## config.mk

```make
export PLATFORM = ihp-sg13g2
export DESIGN_NAME = trap_ctrl_flat
export DESIGN_NICKNAME = d
export VERILOG_FILES = /design/src/rtl/trap_ctrl_pkg.sv /design/src/rtl/trap_ctrl_if.sv /design/src/rtl/trap_ctrl_irq_arbiter.sv /design/src/rtl/trap_ctrl.sv /design/src/flat_wrapper.sv
export SDC_FILE = /design/constraint.sdc
export NUM_CORES = 1
export LEC_CHECK = 0
export BUFFER_PORTS_ARGS = -buffer_cell sg13g2_buf_2
export CAP_MARGIN = 20
export CELL_PAD_IN_SITES_DETAIL_PLACEMENT = 0
export CELL_PAD_IN_SITES_GLOBAL_PLACEMENT = 1
export CORE_ASPECT_RATIO = 1.5
export CORE_MARGIN = 20
export CORE_UTILIZATION = 31
export CTS_CLUSTER_DIAMETER = 100
export DETAILED_ROUTE_END_ITERATION = 12
export MAX_ROUTING_LAYER = Metal4
export PLACE_DENSITY_LB_ADDON = 0.1
export SLEW_MARGIN = 10
export SYNTH_ARGS = -nofsm -noshare
export SYNTH_HDL_FRONTEND = slang
export SYNTH_SLANG_ARGS = --single-unit
```

## constraint.sdc

```tcl
create_clock -name clk -period 1.51 [get_ports clk]
set_input_delay 0.2265 -clock clk [delete_from_list [all_inputs] [get_ports clk]]
set_output_delay 0.2265 -clock clk [all_outputs]
set_load 0.05 [all_outputs]
```

## src/rtl/trap_ctrl_pkg.sv

```systemverilog
// trap_ctrl_pkg: csr_def types used by the trap sequencer (modes, mstatus/tvec layouts, trap kinds, IRQ priority).
package trap_ctrl_pkg;
    typedef enum logic [1:0] {MODE_U = 2'd0, MODE_S = 2'd1, MODE_RSV = 2'd2, MODE_M = 2'd3} cpu_mode_t;
    typedef enum logic [1:0] {KIND_NONE = 2'd0, KIND_EXC = 2'd1, KIND_MRET = 2'd2, KIND_SRET = 2'd3} trap_kind_t;
    typedef enum logic [2:0] {ST_BOOT, ST_IDLE, ST_DRAIN, ST_WRITE, ST_REDIRECT} trap_state_t;
    typedef logic [31:0] mip_t;
    typedef logic [31:0] mie_t;
    typedef struct packed {
        logic       sd;
        logic [7:0] wpri23;
        logic       tsr, tw, tvm, mxr, sum, mprv;
        logic [1:0] xs, fs;
        cpu_mode_t  mpp;
        logic [1:0] vs;
        logic       spp, mpie, ube, spie, wpri4, mie, wpri2, sie, wpri0;
    } mstatus_t;
    typedef struct packed {
        logic [29:0] base;
        logic [1:0]  mode;
    } tvec_t;
    localparam logic [4:0] IRQ_MEI = 5'd11;
    localparam logic [4:0] IRQ_MSI = 5'd3;
    localparam logic [4:0] IRQ_MTI = 5'd7;
    localparam logic [4:0] IRQ_SEI = 5'd9;
    localparam logic [4:0] IRQ_SSI = 5'd1;
    localparam logic [4:0] IRQ_STI = 5'd5;
    localparam int IRQ_N = 6;
    localparam logic [4:0] IRQ_PRIO [IRQ_N] = '{IRQ_MEI, IRQ_MSI, IRQ_MTI, IRQ_SEI, IRQ_SSI, IRQ_STI};
endpackage

```

## src/rtl/trap_ctrl_if.sv

```systemverilog
// trap_ctrl_if: commit-event, CSR, pipeline-drain and fetch-redirect signals around the trap sequencer.
interface trap_ctrl_if;
    import trap_ctrl_pkg::*;
    logic        evt_valid, evt_ready;
    trap_kind_t  evt_kind;
    logic [4:0]  evt_cause;
    logic [31:0] evt_pc, evt_tval;
    mip_t        mip;
    mie_t        mie;
    mstatus_t    mstatus;
    logic [31:0] mideleg, medeleg;
    tvec_t       mtvec, stvec;
    logic [31:0] mepc, sepc;
    logic        flush_req, flush_ack;
    logic        csr_we, csr_to_s, csr_cause_we;
    mstatus_t    wb_mstatus;
    logic [31:0] wb_cause, wb_epc, wb_tval;
    logic        redirect_valid, redirect_ready;
    logic [31:0] redirect_pc;
    cpu_mode_t   priv_mode;
    modport master (
        output evt_valid, evt_kind, evt_cause, evt_pc, evt_tval, mip, mie, mstatus,
               mideleg, medeleg, mtvec, stvec, mepc, sepc, flush_ack, redirect_ready,
        input  evt_ready, flush_req, csr_we, csr_to_s, csr_cause_we, wb_mstatus,
               wb_cause, wb_epc, wb_tval, redirect_valid, redirect_pc, priv_mode
    );
    modport slave (
        input  evt_valid, evt_kind, evt_cause, evt_pc, evt_tval, mip, mie, mstatus,
               mideleg, medeleg, mtvec, stvec, mepc, sepc, flush_ack, redirect_ready,
        output evt_ready, flush_req, csr_we, csr_to_s, csr_cause_we, wb_mstatus,
               wb_cause, wb_epc, wb_tval, redirect_valid, redirect_pc, priv_mode
    );
endinterface

```

## src/rtl/trap_ctrl_irq_arbiter.sv

```systemverilog
// trap_irq_arbiter: gates pending interrupts by mode/enables and picks the highest-priority one.
module trap_irq_arbiter
    import trap_ctrl_pkg::*;
(
    input  logic [31:0] mip,
    input  logic [31:0] mie,
    input  logic [31:0] mideleg,
    input  logic        status_mie,
    input  logic        status_sie,
    input  cpu_mode_t   mode,
    output logic        take,
    output logic [4:0]  code,
    output logic        to_s
);
    logic [31:0] en;
    logic m_en, s_en;
    assign m_en = mode != MODE_M || status_mie;
    assign s_en = mode == MODE_U || (mode == MODE_S && status_sie);
    assign en = mip & mie & ((mideleg & {32{s_en}}) | (~mideleg & {32{m_en}}));
    // Scan lowest priority first so the highest-priority hit is written last.
    always_comb begin
        take = 1'b0;
        code = '0;
        for (int i = IRQ_N - 1; i >= 0; i--)
            if (en[IRQ_PRIO[i]]) begin
                take = 1'b1;
                code = IRQ_PRIO[i];
            end
    end
    assign to_s = take && mode != MODE_M && mideleg[code];
endmodule

```

## src/rtl/trap_ctrl.sv

```systemverilog
// trap_ctrl: privilege/trap sequencer; arbitrates commit events vs interrupts, drains, writes CSRs, redirects fetch.
module trap_ctrl
    import trap_ctrl_pkg::*;
#(
    parameter logic [31:0] RESET_PC = 32'h8000_0000,
    parameter bit          VEC_EN   = 1'b1
) (
    input logic        clk,
    input logic        rst,
    trap_ctrl_if.slave bus
);
    trap_state_t state, state_n;
    cpu_mode_t   priv, new_mode;
    trap_kind_t  kind;
    mstatus_t    ms_n;
    tvec_t       tvec;
    logic        irq_take, irq_to_s, is_int, to_s, trap, act, accept;
    logic [4:0]  irq_code, code;
    logic [31:0] epc, tval, target, rpc;
    trap_irq_arbiter u_arb (
        .mip(bus.mip), .mie(bus.mie), .mideleg(bus.mideleg),
        .status_mie(bus.mstatus.mie), .status_sie(bus.mstatus.sie),
        .mode(priv), .take(irq_take), .code(irq_code), .to_s(irq_to_s)
    );
    assign act    = irq_take || bus.evt_kind != KIND_NONE;
    assign accept = state == ST_IDLE && bus.evt_valid && act;
    assign trap   = is_int || kind == KIND_EXC;
    always_comb begin
        state_n = state;
        case (state)
            ST_BOOT:     state_n = bus.redirect_ready ? ST_IDLE : ST_BOOT;
            ST_IDLE:     state_n = (bus.evt_valid && act) ? ST_DRAIN : ST_IDLE;
            ST_DRAIN:    state_n = bus.flush_ack ? ST_WRITE : ST_DRAIN;
            ST_WRITE:    state_n = ST_REDIRECT;
            ST_REDIRECT: state_n = bus.redirect_ready ? ST_IDLE : ST_REDIRECT;
            default:     state_n = ST_BOOT;
        endcase
    end
    always_comb begin
        ms_n     = bus.mstatus;
        new_mode = priv;
        tvec     = to_s ? bus.stvec : bus.mtvec;
        target   = {tvec.base, 2'b00} + ((VEC_EN && is_int && tvec.mode == 2'b01) ? {25'b0, code, 2'b00} : 32'b0);
        if (trap && !to_s) begin
            ms_n.mpie = bus.mstatus.mie;
            ms_n.mie  = 1'b0;
            ms_n.mpp  = priv;
            new_mode  = MODE_M;
        end else if (trap) begin
            ms_n.spie = bus.mstatus.sie;
            ms_n.sie  = 1'b0;
            ms_n.spp  = priv[0];
            new_mode  = MODE_S;
        end else if (kind == KIND_MRET) begin
            ms_n.mie  = bus.mstatus.mpie;
            ms_n.mpie = 1'b1;
            ms_n.mpp  = MODE_U;
            new_mode  = bus.mstatus.mpp;
            target    = bus.mepc;
        end else begin
            ms_n.sie  = bus.mstatus.spie;
            ms_n.spie = 1'b1;
            ms_n.spp  = 1'b0;
            new_mode  = bus.mstatus.spp ? MODE_S : MODE_U;
            target    = bus.sepc;
        end
    end
    always_ff @(posedge clk) begin
        if (rst) begin
            state  <= ST_BOOT;
            priv   <= MODE_M;
            rpc    <= RESET_PC & 32'hFFFF_FFFC;
            kind   <= KIND_NONE;
            is_int <= 1'b0;
            code   <= '0;
            to_s   <= 1'b0;
            epc    <= '0;
            tval   <= '0;
        end else begin
            state <= state_n;
            if (accept) begin
                kind   <= bus.evt_kind;
                is_int <= irq_take;
                code   <= irq_take ? irq_code : bus.evt_cause;
                to_s   <= irq_take ? irq_to_s
                        : (bus.evt_kind == KIND_EXC && priv != MODE_M && bus.medeleg[bus.evt_cause]);
                epc    <= bus.evt_pc;
                tval   <= irq_take ? 32'b0 : bus.evt_tval;
            end
            if (state == ST_WRITE) begin
                priv <= new_mode;
                rpc  <= target & 32'hFFFF_FFFC;
            end
        end
    end
    // Outputs are masked during reset so an in-flight write-back is dropped at once.
    assign bus.evt_ready      = !rst && state == ST_IDLE;
    assign bus.flush_req      = !rst && state == ST_DRAIN;
    assign bus.csr_we         = !rst && state == ST_WRITE;
    assign bus.csr_cause_we   = bus.csr_we && trap;
    assign bus.csr_to_s       = to_s;
    assign bus.wb_mstatus     = bus.csr_we ? ms_n : '0;
    assign bus.wb_cause       = {is_int, 26'b0, code};
    assign bus.wb_epc         = epc;
    assign bus.wb_tval        = tval;
    assign bus.redirect_valid = !rst && (state == ST_BOOT || state == ST_REDIRECT);
    assign bus.redirect_pc    = rpc;
    assign bus.priv_mode      = priv;
endmodule
```

## src/flat_wrapper.sv

```systemverilog
// flat-port wrapper written by rule: the top's interface ports become plain ports
module trap_ctrl_flat import trap_ctrl_pkg::*;
#(
    parameter logic [31:0] RESET_PC = 32'h8000_0000,
    parameter bit          VEC_EN   = 1'b1
)
  (clk, rst, bus_evt_valid, bus_evt_kind, bus_evt_cause, bus_evt_pc, bus_evt_tval, bus_mip, bus_mie, bus_mstatus, bus_mideleg, bus_medeleg, bus_mtvec, bus_stvec, bus_mepc, bus_sepc, bus_flush_ack, bus_redirect_ready, bus_evt_ready, bus_flush_req, bus_csr_we, bus_csr_to_s, bus_csr_cause_we, bus_wb_mstatus, bus_wb_cause, bus_wb_epc, bus_wb_tval, bus_redirect_valid, bus_redirect_pc, bus_priv_mode);
  trap_ctrl_if bus_i ();
  input logic clk;
  input logic rst;
  input wire logic [$bits(bus_i.evt_valid)-1:0] bus_evt_valid;
  input wire logic [$bits(bus_i.evt_kind)-1:0] bus_evt_kind;
  input wire logic [$bits(bus_i.evt_cause)-1:0] bus_evt_cause;
  input wire logic [$bits(bus_i.evt_pc)-1:0] bus_evt_pc;
  input wire logic [$bits(bus_i.evt_tval)-1:0] bus_evt_tval;
  input wire logic [$bits(bus_i.mip)-1:0] bus_mip;
  input wire logic [$bits(bus_i.mie)-1:0] bus_mie;
  input wire logic [$bits(bus_i.mstatus)-1:0] bus_mstatus;
  input wire logic [$bits(bus_i.mideleg)-1:0] bus_mideleg;
  input wire logic [$bits(bus_i.medeleg)-1:0] bus_medeleg;
  input wire logic [$bits(bus_i.mtvec)-1:0] bus_mtvec;
  input wire logic [$bits(bus_i.stvec)-1:0] bus_stvec;
  input wire logic [$bits(bus_i.mepc)-1:0] bus_mepc;
  input wire logic [$bits(bus_i.sepc)-1:0] bus_sepc;
  input wire logic [$bits(bus_i.flush_ack)-1:0] bus_flush_ack;
  input wire logic [$bits(bus_i.redirect_ready)-1:0] bus_redirect_ready;
  output wire logic [$bits(bus_i.evt_ready)-1:0] bus_evt_ready;
  output wire logic [$bits(bus_i.flush_req)-1:0] bus_flush_req;
  output wire logic [$bits(bus_i.csr_we)-1:0] bus_csr_we;
  output wire logic [$bits(bus_i.csr_to_s)-1:0] bus_csr_to_s;
  output wire logic [$bits(bus_i.csr_cause_we)-1:0] bus_csr_cause_we;
  output wire logic [$bits(bus_i.wb_mstatus)-1:0] bus_wb_mstatus;
  output wire logic [$bits(bus_i.wb_cause)-1:0] bus_wb_cause;
  output wire logic [$bits(bus_i.wb_epc)-1:0] bus_wb_epc;
  output wire logic [$bits(bus_i.wb_tval)-1:0] bus_wb_tval;
  output wire logic [$bits(bus_i.redirect_valid)-1:0] bus_redirect_valid;
  output wire logic [$bits(bus_i.redirect_pc)-1:0] bus_redirect_pc;
  output wire logic [$bits(bus_i.priv_mode)-1:0] bus_priv_mode;
  assign bus_i.evt_valid = bus_evt_valid;
  assign bus_i.evt_kind = bus_evt_kind;
  assign bus_i.evt_cause = bus_evt_cause;
  assign bus_i.evt_pc = bus_evt_pc;
  assign bus_i.evt_tval = bus_evt_tval;
  assign bus_i.mip = bus_mip;
  assign bus_i.mie = bus_mie;
  assign bus_i.mstatus = bus_mstatus;
  assign bus_i.mideleg = bus_mideleg;
  assign bus_i.medeleg = bus_medeleg;
  assign bus_i.mtvec = bus_mtvec;
  assign bus_i.stvec = bus_stvec;
  assign bus_i.mepc = bus_mepc;
  assign bus_i.sepc = bus_sepc;
  assign bus_i.flush_ack = bus_flush_ack;
  assign bus_i.redirect_ready = bus_redirect_ready;
  assign bus_evt_ready = bus_i.evt_ready;
  assign bus_flush_req = bus_i.flush_req;
  assign bus_csr_we = bus_i.csr_we;
  assign bus_csr_to_s = bus_i.csr_to_s;
  assign bus_csr_cause_we = bus_i.csr_cause_we;
  assign bus_wb_mstatus = bus_i.wb_mstatus;
  assign bus_wb_cause = bus_i.wb_cause;
  assign bus_wb_epc = bus_i.wb_epc;
  assign bus_wb_tval = bus_i.wb_tval;
  assign bus_redirect_valid = bus_i.redirect_valid;
  assign bus_redirect_pc = bus_i.redirect_pc;
  assign bus_priv_mode = bus_i.priv_mode;
  trap_ctrl #(.RESET_PC(RESET_PC), .VEC_EN(VEC_EN)) u_core (.clk(clk), .rst(rst), .bus(bus_i));
endmodule
```

== Yosys cells after proc, flatten, opt, wreduce, memory -nomap -nowiden ==
Index checks and enable logic that the tools add are counted.

* Equal/unequal tests: 10
* $add $sub $neg: 1
* Reductions and logical operators: 25
* $lt $le $gt $ge: 2
* Muxes and demuxes: 52
* Bitwise gates (word level): 6

{| class="wikitable"
|+ Operators by type and width
! operator !! number
|-
| $mux W32 || 6
|-
| $and A12 B12 Y12 || 4
|-
| $add A32 B32 Y32 || 1
|-
| $mux W5 || 6
|-
| $mux W1 || 27
|-
| $logic_and A1 B1 Y1 || 15
|-
| $pmux W3 S5 || 1
|-
| $mux W2 || 7
|-
| $lt A5 B6 Y1 const B || 2
|-
| $not A12 Y12 || 1
|-
| $or A12 B12 Y12 || 1
|-
| $bmux W1 S5 || 2
|-
| $eq A2 B1 Y1 const B || 4
|-
| $mux W7 || 1
|-
| $eq A3 B2 Y1 const B || 2
|-
| $mux W3 || 2
|-
| $logic_or A1 B1 Y1 || 5
|-
| $eq A3 B1 Y1 const B || 1
|-
| $eq A3 B3 Y1 const B || 1
|-
| $logic_not A3 Y1 || 1
|-
| $eq A2 B2 Y1 const B || 1
|-
| $logic_not A1 Y1 || 2
|-
| $logic_not A2 Y1 || 1
|-
| $ne A2 B2 Y1 const B || 1
|-
| $reduce_bool A2 Y1 || 1
|}

* Flip-flop bits (word level): 108
* Word-level logic and storage cells: 105

== Longest topological paths before layout ==
Gate-level depths: netlist (run 1).

* Depth in word-level cells: 16
* Mapped depth: 13

== Modules after synthesis ==
A second synthesis (run 1) with hierarchy kept.

* Cells, all modules: 923
* Area, all modules: 13512.9 um^2

{| class="wikitable"
|+ Modules (own cells, without submodules)
! module !! cells an instance !! instances !! area an instance (um^2) !! sequential area each (um^2)
|-
| trap_ctrl || 853 || 1 || 12809.1 || 5290.8
|-
| trap_irq_arbiter || 70 || 1 || 703.8 || 0.0
|}

== Worst setup path before layout (run 1) ==
Ideal clock, no wire load.

* Path type: reg2out
* Start: register u_core.to_s, in the netlist u_core.bus.csr_to_s
* End: output bus_wb_mstatus[5]
* Arrival time: 1.804 ns
* Required time: 1.283 ns
* Slack: -0.520 ns
* Cell stages (with the launch flop): 10
* Path through: dfrbpq_1 buf_8 buf_8 buf_4 buf_2 buf_2 nor2_1 buf_1 or2_1 a221oi_1

* Word-level cells in the longest chain between the ends: 4

{| class="wikitable"
|+ Ends and longest elaborated chain
! element !! line !! source
|-
| start: declaration || trap_ctrl.sv:17 || <nowiki>logic irq_take, irq_to_s, is_int, to_s, trap, act, accept;</nowiki>
|-
| start signal: assignment || trap_ctrl.sv:85 || <nowiki>to_s <= irq_take ? irq_to_s</nowiki>
|-
| $logic_not A1 Y1 || trap_ctrl.sv:44 || <nowiki>if (trap && !to_s) begin</nowiki>
|-
| $logic_and A1 B1 Y1 || trap_ctrl.sv:44 ||
|-
| $mux W1 || trap_ctrl.sv:44 ||
|-
| $mux W32 || trap_ctrl.sv:102 || <nowiki>assign bus.wb_mstatus = bus.csr_we ? ms_n : '0;</nowiki>
|-
| end: declaration || flat_wrapper.sv:32 || <nowiki>output wire logic [$bits(bus_i.wb_mstatus)-1:0] bus_wb_mstatus;</nowiki>
|}

No other way between the ends.

== Worst setup path in the final report (run 1) ==
* Start: register u_core.to_s, in the netlist u_core.bus.csr_to_s
* End: register u_core.rpc[31], in the netlist u_core.bus.redirect_pc[31]

* Word-level cells in the longest chain between the ends: 7
* Elaborated cells on any way between the ends: 9

{| class="wikitable"
|+ Ends and longest elaborated chain
! element !! line !! source
|-
| $mux W32 || trap_ctrl.sv:42 || <nowiki>tvec = to_s ? bus.stvec : bus.mtvec;</nowiki>
|-
| $eq A2 B1 Y1 || trap_ctrl.sv:43 || <nowiki>target = {tvec.base, 2'b00} + ((VEC_EN && is_int && tvec.mode == 2'b01) ? {25'b0, code, 2'b00} : 32'b0);</nowiki>
|-
| $logic_and A1 B1 Y1 || trap_ctrl.sv:43 ||
|-
| $mux W7 || trap_ctrl.sv:43 ||
|-
| $add A32 B32 Y32 || trap_ctrl.sv:43 ||
|-
| $mux W32 || trap_ctrl.sv:49 || <nowiki>end else if (trap) begin</nowiki>
|-
| $mux W32 (*) || trap_ctrl.sv:44 ||
|-
| end signal: assignment || trap_ctrl.sv:72 || <nowiki>rpc <= RESET_PC & 32'hFFFF_FFFC;</nowiki>
|-
| end signal: assignment || trap_ctrl.sv:92 || <nowiki>rpc <= target & 32'hFFFF_FFFC;</nowiki>
|-
| end: declaration || trap_ctrl.sv:19 || <nowiki>logic [31:0] epc, tval, target, rpc;</nowiki>
|}

Every way passes the cells marked *; elsewhere a longest branch is shown, timed or not.
A chain may end at the register's enable or synchronous reset.

==> metrics, run 1 <==
run status=finished, violations left; violated checks=fanout limit, setup timing; DRC=0; H-Tree Depth=4; Place WS=-263 ps; post-route ant nets=0; starting density of the core=0.315; mux share of post-synthesis cell area=0.0675; syn_area_per_cell=15.2 sq um; crit path buf inv count=3; Worst Skew=between 6 and 7 ps; DR pass1 iterations=4; drt wl/cell=slightly below 30 microns; floorplan core area=between 40,000 and 50,000 sq um; Tcrit/Tclk final=1.08; first-pass GRT wire length=71,600 microns; Metal4 wire length=between 1000 and 1500 microns; post-synthesis compound-gate area fraction=0.170; Reg area=~5300 sq um; Reg power frac=0.496; commonest non-fill, non-tap cell in the layout=buf_2; Synth Instances=between 900 and 1,000; GRT overflow=0; crit path launch type=flop; clock-pin slew on the worst setup and hold paths=roughly 30 ps; die area=approximately 66,000 sq um; via count=8,809; clock power share=0.321; max incr delay on CP=~210 ps; proportion of layout cells with a drive suffix above 1=0.416; Metal2 wire length=between 20,000 and 30,000 microns; Worst Path Max Fanout=5; dpl hpwl=approximately 42,000 microns; max_slew headroom=0.821; CTS root buf=buf_8; switching share of total power=0.219; largest net degree at the start of global routing=17; CP max stage cell=dfrbpq_2; xor and xnor area share after synthesis=0.0341; Yosys cell types=40; Switch Pwr=between 1.5 and 2 mW; final std cells w/o fill=1,721; PwrDens=approximately 360 nW/um^2; routed wire length=50,000 microns; CP endpoint kind=flop; Worst path top cell family by delay=compound AO/OA/AOI/OAI gates; most frequent cells in the layout=buf_2, buf_1, tiehi, dfrbpq_1, nand2_1; cells along the critical path=buf_8, mux2_1, nand2_2, o21ai_1, a22oi_1, buf_2, buf_2, nor3_2, nand3_1, xor2_1, a221oi_1; Seq/Total Area, Yosys=0.366; Metal3 Wirelength=23,700 microns; CTS buffer count=17; unrepaired setup endpoints after global routing=true; I/O pins=between 500 and 600; Syn Std Cell Area=14,500 sq um; worst setup margin=-122 ps; Avg Vias per Cell=5.12; Rows=69; antenna cell count=0; I/O Buffers=about 420; Yosys warnings=1; Clock Sinks=about 110; synth-to-layout area growth=57.3%; initial antenna violation count=1; Fin. Hold Viols=0; simple logic cell fraction of the synthesized area=0.265; main combinational cell family by area after synthesis=simple AND/OR/NAND/NOR gates; leak pwr=between 1500 and 2000 nW; nets=between 2,000 and 2,500; fmax=between 0.6 and 0.7 GHz; Clock Latency Late Sink=310 ps; Arr. time, crit path=between 1500 and 2000 ps; Max VDD drop=around 0.016 V; worst hold path type=in2reg; maxcap violations=0; Die Y=slightly above 300 microns; critical path class=reg2reg; Max Slew Vio Count=0; fill count=between 2,000 and 3,000; Top cell by count, worst path=buf_2; Gate power share=0.183; tap cells=0; internal power=6.33 mW; number of synthesized register bits=between 100 and 150; max-fanout violation count=1; Final setup viols=between 80 and 90; CP required=roughly 1700 ps; Die X=216 microns; hold_buf cts=0; GR Util All Layers=0.136; buffer depth of the longest clock path=2; placed cell count=between 1,500 and 2,000; vias in the first global route=~9,400; max layer used=Metal4; DR iter-0 viols=~350; crit path time final=1630 ps; CTS tree=built; worst-margin pin slew=450 ps; footprint of the multi-input gates=between 7000 and 8000 sq um; GPL Wtd Cong=0.810
## worst register-to-register path, stage delays in order, from the launching register on
cell and delay, ps:
dfrbpq_2 210, buf_8 90, mux2_1 160, nand2_2 60
o21ai_1 110, a22oi_1 120, buf_2 140, buf_2 90
nor3_2 120, nand3_1 130, xor2_1 120, a221oi_1 140
## layout make-up
class                      instances  share of cell area
clock buffer                      28              0.0364
clock inverter                     4            0.000956
inverter                          25             0.00662
multi-input combinational        715               0.351
sequential                       108               0.233
tie                              136              0.0434
timing repair buffer             705               0.329
## worst paths after layout
check                                                  startpoint                                       to  slack (ps)  depth (start not counted)
worst max-delay path             u_core.bus.csr_to_s$_SDFFE_PP0P_  u_core.bus.redirect_pc[31]$_SDFFE_PP1P_        -120                         11
worst min-delay path                                bus_evt_pc[5]        u_core.bus.wb_epc[5]$_SDFFE_PP0P_          90                          3
worst max register to register   u_core.bus.csr_to_s$_SDFFE_PP0P_  u_core.bus.redirect_pc[31]$_SDFFE_PP1P_        -120                         11
worst min register to register  u_core.bus.wb_epc[5]$_SDFFE_PP0P_        u_core.bus.wb_epc[5]$_SDFFE_PP0P_         290                          2
## per-stage QoR
stage,power [mW],utilization,setup TNS [ps],area (sq um),hold slack (ps)
finish,8.11,0.495,-4000,22800,90.7
global route,8.42,0.495,-17430,22800,56.6
CTS,8.14,0.484,-6150,22300,61.4
detailed placement,5.44,0.446,-15200,20500,284
global placement,5.43,0.446,-11770,20500,279
floorplan,4.85,-,-2730,15800,290
## sequential cells by signal (all words and copies together), names as in the netlist
signal / cells
u_core.bus.priv_mode: 2
u_core.bus.csr_to_s: 1
u_core.bus.wb_epc: 32
u_core.is_int: 1
u_core.bus.redirect_pc: 30
u_core.code: 5
u_core.kind: 2
u_core.bus.wb_tval: 32
u_core.state: 3
## cell usage after synthesis (all sizes together)
library cell	instances	share of area
or2	5	0.0031
nand2	171	0.10
nand3	73	0.046
xnor2	25	0.025
xor2	9	0.0090
nand3b	10	0.0088
inv	25	0.0095
nand2b	5	0.0031
a21oi	123	0.099
and3	2	0.0018
tielo	1	0.00050
nand4	5	0.0038
dfrbpq	108	0.37
mux2	37	0.046
a21o	9	0.0079
nor4	13	0.013
a22oi	30	0.022
and2	47	0.029
nor2	44	0.022
o21ai	48	0.030
and4	6	0.0060
a221oi	10	0.010
nor3	18	0.014
mux4	8	0.021
nor2b	10	0.0068
tiehi	1	0.00050
or3	6	0.0053
or4	1	0.0010
buf	103	0.088
## power by group through the flow
| stage | sequential, mW | clock (mW) | combinational, mW |
|---|---|---|---|
| after floorplan | 4.18 | 0 | 0.671 |
| after global routing | 4.02 | 2.80 | 1.60 |
| after global placement | 4.06 | 0 | 1.38 |
| final | 4.02 | 2.61 | 1.48 |
| after CTS | 4.02 | 2.68 | 1.44 |
| after detailed placement | 4.06 | 0 | 1.38 |
## timing repair
item | in CTS | in global routing
setup endpoints to repair | 122 | 134
endpoints found under the hold margin | 0 | 0
gates resized for setup | 96 | 69
setup buffers | 51 | 8
pin swaps | 90 | 48
## layer usage
layer | global-route usage | vias up
Metal3 | 0.168 | 137
Metal2 | 0.230 | 3918
Metal1 | - | 4754
Metal4 | 0.00220 | 0
Metal5 | - | -
## cells by family (layout without fill, tap and decap cells)
kind of cell / count (synthesis) / in the layout
compound gates: 220 / 220
xor+xnor: 34 / 34
buf+inv: 128 / 762
flops: 108 / 108
mux: 45 / 45
other cells: 2 / 136
simple gates: 416 / 416
Power figures use the tool's default switching activity.
==> run 2, diff against run 1 <==
- GPL_TIMING_DRIVEN: not set -> 0
- SETUP_SLACK_MARGIN: not set -> 0.2
==> run 2 against run 1 <==
The run still ends with fanout limit, setup timing unresolved. Register-to-register slack got worse by 490 ps. Combinational power rose by 19%. Critical path depth rose by 7. Worst hold slack got worse by 3.6 ps. Core utilization rose by 5.8 points. Power rose by 3.6%. Critical path type unchanged. Critical endpoint is now u_core.bus.redirect_pc[15]$_SDFFE_PP0P_. Largest cell class is now non-clock buffers. Highest routed layer unchanged.
==> metrics, run 2 (synthesized netlist as in run 1, its figures left out) <==
Max Slew Vio Count=0; Die X=around 220 microns; leak pwr=about 1500 nW; PwrDens=~330 nW/um^2; GR Util All Layers=0.155; Fin. Hold Viols=0; critical path class=reg2reg; worst setup margin=-608 ps; dpl hpwl=~46,000 microns; starting density of the core=0.315; crit path launch type=flop; nets=roughly 2,100; Max VDD drop=~0.011 V; I/O pins=532; antenna cell count=0; post-route ant nets=0; Arr. time, crit path=approximately 2300 ps; Worst Skew=around 5.2 ps; synth-to-layout area growth=75.8%; first-pass GRT wire length=79,300 microns; GPL Wtd Cong=~0.8; crit path time final=~2100 ps; worst hold path type=in2reg; most frequent cells in the layout=buf_2, buf_1, tiehi, nand2_2, dfrbpq_1; CP required=~1700 ps; Clock Latency Late Sink=between 300 and 400 ps; routed wire length=about 56,000 microns; clock-pin slew on the worst setup and hold paths=~30 ps; max_slew headroom=0.881; initial antenna violation count=0; I/O Buffers=about 420; Rows=69; tap cells=0; unrepaired setup endpoints after global routing=true; drt wl/cell=roughly 33 microns; DRC=0; DR pass1 iterations=5; Tcrit/Tclk final=1.40; hold slack=~87 ps; Worst Path Max Fanout=7; CTS root buf=buf_8; buffer depth of the longest clock path=2; GRT overflow=0; violated checks=fanout limit, setup timing; proportion of layout cells with a drive suffix above 1=0.495; max-fanout violation count=1; Clock Sinks=108; floorplan core area=between 40,000 and 50,000 sq um; via count=roughly 9,200; CP endpoint kind=flop; CTS tree=built; worst-margin pin slew=just under 300 ps; Die Y=slightly above 300 microns; CTS buffer count=17; Final Total Pwr=8.41 mW; commonest non-fill, non-tap cell in the layout=buf_2; DR iter-0 viols=411; largest net degree at the start of global routing=17; H-Tree Depth=4; vias in the first global route=between 9,000 and 10,000; hold_buf cts=0; Final setup viols=140; maxcap violations=0; die area=around 66,000 sq um; fmax=around 0.47 GHz; Avg Vias per Cell=approximately 5.3; run status=finished, violations left
run 2: cell types whose count changed in the layout (fill, tap and decap cells not counted), sizes merged:
cell,before,now
buf,733,742
run 2: final cells by class:
type | instances | area [sq um]
multi-input combinational | 715 | 8260
tie | 136 | 987
inverter | 25 | 165
timing repair buffer | 611 | 8000
clock buffer | 28 | 829
clock inverter | 4 | 21.8
sequential | 108 | 5300
fill | 2602 | 20500
buffer | 103 | 1870
run 2: path summary, 6_finish.rpt:
path / cells past startpoint / endpoint / from / slack, ps
worst max-delay path: 18 / u_core.bus.redirect_pc[15]$_SDFFE_PP0P_ / u_core.bus.csr_to_s$_SDFFE_PP0P_ / -610
worst min-delay path: 3 / u_core.bus.wb_epc[6]$_SDFFE_PP0P_ / bus_evt_pc[6] / 90
worst max register to register: 18 / u_core.bus.redirect_pc[15]$_SDFFE_PP0P_ / u_core.bus.csr_to_s$_SDFFE_PP0P_ / -610
worst min register to register: 2 / u_core.bus.redirect_pc[29]$_SDFFE_PP0P_ / u_core.bus.redirect_pc[29]$_SDFFE_PP0P_ / 280
run 2: critical path, cell delays in order, from the launching register on:
cell and delay, ps:
dfrbpq_2 200, buf_8 80, buf_16 70, buf_16 60
buf_16 60, buf_2 90, buf_16 80, buf_4 100
inv_4 40, mux2_1 150, nand3_1 160, buf_1 110
buf_2 80, buf_8 80, buf_16 70, nor3_1 110
xnor2_1 160, a221oi_1 190, a21o_1 110
run 2: repair_timing:
action                     4_1_cts  5_1_grt
setup buffers                  103       28
setup endpoints to repair      144      145
resized for setup              357       61
pin swaps                      172       60
gates cloned                     0        0
run 2: where the power goes:
group | total, mW | switching (mW) | internal (mW)
clock | 2.62 | 0.940 | 1.68
combinational | 1.76 | 0.899 | 0.865
sequential | 4.02 | 0.0417 | 3.98
total | 8.41 | 1.88 | 6.52
run 2: through the flow:
stage	setup TNS (ps)	utilization	cells	setup slack (ps)	instance area (sq um)
5_1_grt	-58760	0.554	1730	-694	25400
4_1_cts	-44180	0.539	1702	-606	24800
3_3_place_gp	-25800	0.431	1505	-346	19800
6_report	-44530	0.554	1730	-608	25400
3_5_place_dp	-130470	0.441	1567	-1700	20200
2_1_floorplan	-3320	-	1087	-162	16000
run 2: layer usage:
layer	up-vias	wire, microns	track usage
Metal5	-	0	-
Metal4	0	1150	0.00347
Metal3	158	25900	0.182
Metal2	4246	29300	0.270
Metal1	4778	-	-
==> run 3, diff against run 2 <==
--- a/constraint.sdc
+++ b/constraint.sdc
@@ -3,2 +3,2 @@
 set_output_delay 0.2265 -clock clk [all_outputs]
-set_load 0.05 [all_outputs]
+set_load 0.01 [all_outputs]
==> run 3 against run 2 <==
The run still ends with fanout limit, setup timing unresolved. Clock power hardly changed. Final area shrank 0.56%. Sequential cell count unchanged. Routed wire length is 2.3% higher. Critical endpoint is now bus_wb_mstatus[12]. Largest cell class unchanged.
==> metrics, run 3 (synthesized netlist as in run 1, its figures left out) <==
run status=finished, violations left; violated checks=fanout limit, setup timing; die area=approximately 66,000 sq um; via count=around 9,400; Worst path top cell family by delay=buffers and inverters; internal power=around 6.5 mW; starting density of the core=0.315; GRT overflow=0; Switch Pwr=between 1.5 and 2 mW; Clock Sinks=108; Metal4 wire length=~2300 microns; Fin. Hold Viols=0; PwrDens=between 300 and 400 nW/um^2; cells along the critical path=buf_8, buf_16, buf_16, buf_16, buf_16, buf_16, buf_16, buf_16, buf_16, buf_16, nor2_2, buf_8, buf_16, nor2_2, buf_1, o21ai_1, a21oi_1, buf_2; DRC=0; buffer depth of the longest clock path=2; initial antenna violation count=0; dpl hpwl=about 47,000 microns; synth-to-layout area growth=74.8%; I/O pins=between 500 and 600; hold slack=approximately 88 ps; placed cell area=approximately 20,000 sq um; commonest non-fill, non-tap cell in the layout=buf_2; worst hold path type=in2reg; Gate power share=0.189; Place WS=-1540 ps; CTS buffer count=17; switching share of total power=0.205; H-Tree Depth=4; Metal3 Wirelength=25,000 microns; crit path buf inv count=14; Worst Skew=approximately 6.5 ps; first-pass GRT wire length=approximately 80,000 microns; I/O Buffers=418; unrepaired setup endpoints after global routing=true; GPL Wtd Cong=between 0.7 and 0.8; fmax=0.498 GHz; Max Slew Vio Count=0; crit path launch type=flop; max_slew headroom=0.874; proportion of layout cells with a drive suffix above 1=0.474; Reg area=between 5000 and 6000 sq um; leak pwr=between 1500 and 2000 nW; CTS root buf=buf_8; Final setup viols=141; clock power share=0.319; worst-margin pin slew=316 ps; nets=roughly 2,100; DR iter-0 viols=roughly 550; critical path class=reg2out; DR pass1 iterations=5; most frequent cells in the layout=buf_2, buf_1, nand2_2, tiehi, dfrbpq_1; GR Util All Layers=0.157; antenna cell count=0; finished layout cell area=25,300 sq um; vias in the first global route=a little under 10,000; Clock Latency Late Sink=just over 300 ps; post-route ant nets=0; clock-pin slew on the worst setup and hold paths=approximately 30 ps; largest net degree at the start of global routing=17; Top cell by count, worst path=buf_16; max incr delay on CP=~190 ps; Die Y=305 microns; Tcrit/Tclk final=1.33; crit path time final=roughly 2000 ps; Arr. time, crit path=1780 ps; worst setup margin=-497 ps; Max VDD drop=approximately 0.0083 V; Metal2 wire length=between 30,000 and 40,000 microns; drt wl/cell=~33 microns; CP max stage cell=dfrbpq_2; Die X=216 microns; max-fanout violation count=1; footprint of the multi-input gates=just over 8000 sq um; floorplan core area=roughly 46,000 sq um; Reg power frac=0.492; CP required=~1300 ps; routed wire length=roughly 58,000 microns; Worst Path Max Fanout=5; Avg Vias per Cell=~5.4; CTS tree=built; Final Total Pwr=~8 mW; Rows=69; CP endpoint kind=output pin; tap cells=0; maxcap violations=0; fill count=2,656
run 3: cell count changes in the layout (fill, tap and decap cells not counted), moves of 8 or more:
cell	delta
a21oi_1	+8
and2_1	+19
buf_2	+30
buf_8	-29
buf_1	+23
a21oi_2	-8
and2_2	-19
run 3: through the flow:
stage,TNS [ps],utilization,std cells
after floorplan,0,-,1087
after global placement,-25390,0.425,1505
after detailed placement,-119370,0.435,1567
after CTS,-41390,0.526,1709
after global routing,-57650,0.550,1754
final,-43810,0.550,1754
run 3: final timing paths:
path | from | to | slack [ps] | cells after the start
min | bus_evt_pc[11] | u_core.bus.wb_epc[11]$_SDFFE_PP0P_ | 90 | 3
max reg2reg | u_core.bus.csr_to_s$_SDFFE_PP0P_ | u_core.bus.redirect_pc[3]$_SDFFE_PP0P_ | -480 | 22
max | u_core.bus.csr_to_s$_SDFFE_PP0P_ | bus_wb_mstatus[12] | -500 | 18
min reg2reg | u_core.bus.wb_tval[10]$_SDFFE_PP0P_ | u_core.bus.wb_tval[10]$_SDFFE_PP0P_ | 290 | 2
run 3: power groups by stage:
stage / logic (mW) / registers (mW) / clock network, mW
after CTS: 1.45 / 4.02 / 2.68
after detailed placement: 1.18 / 4.06 / 0
final: 1.55 / 4.02 / 2.61
after global placement: 1.13 / 4.05 / 0
after global routing: 1.66 / 4.02 / 2.79
after floorplan: 0.613 / 4.06 / 0
run 3: cell type report:
cell class	instances	area share
tie cells	136	0.0390
inverters	25	0.00674
repair buffers	635	0.313
flip-flops and latches	108	0.210
multi-input cells	715	0.323
clock inverters	4	0.000861
clock buffers	28	0.0328
plain buffers	103	0.0752
run 3: timing repair:
action                                  in CTS  in global routing
gates resized for setup                    298                 76
hold buffers                                 0                  0
pin swaps                                  150                 65
endpoints found under the setup margin     144                145
endpoints found under the hold margin        0                  0
setup buffers                              110                 45
run 3: per-layer routing:
layer,track usage,share of wire,vias to the layer above
Metal1,-,-,4831
Metal2,0.286,0.53,4343
Metal3,0.176,0.43,248
Metal4,0.00334,0.039,0
Metal5,-,0,-
run 3: worst min-delay path, delay by kind of cell:
family,cells,cell delay (ps)
AOI/OAI and AO/OA,1,40
buffers and inverters,1,60
and+or+nand+nor,1,30
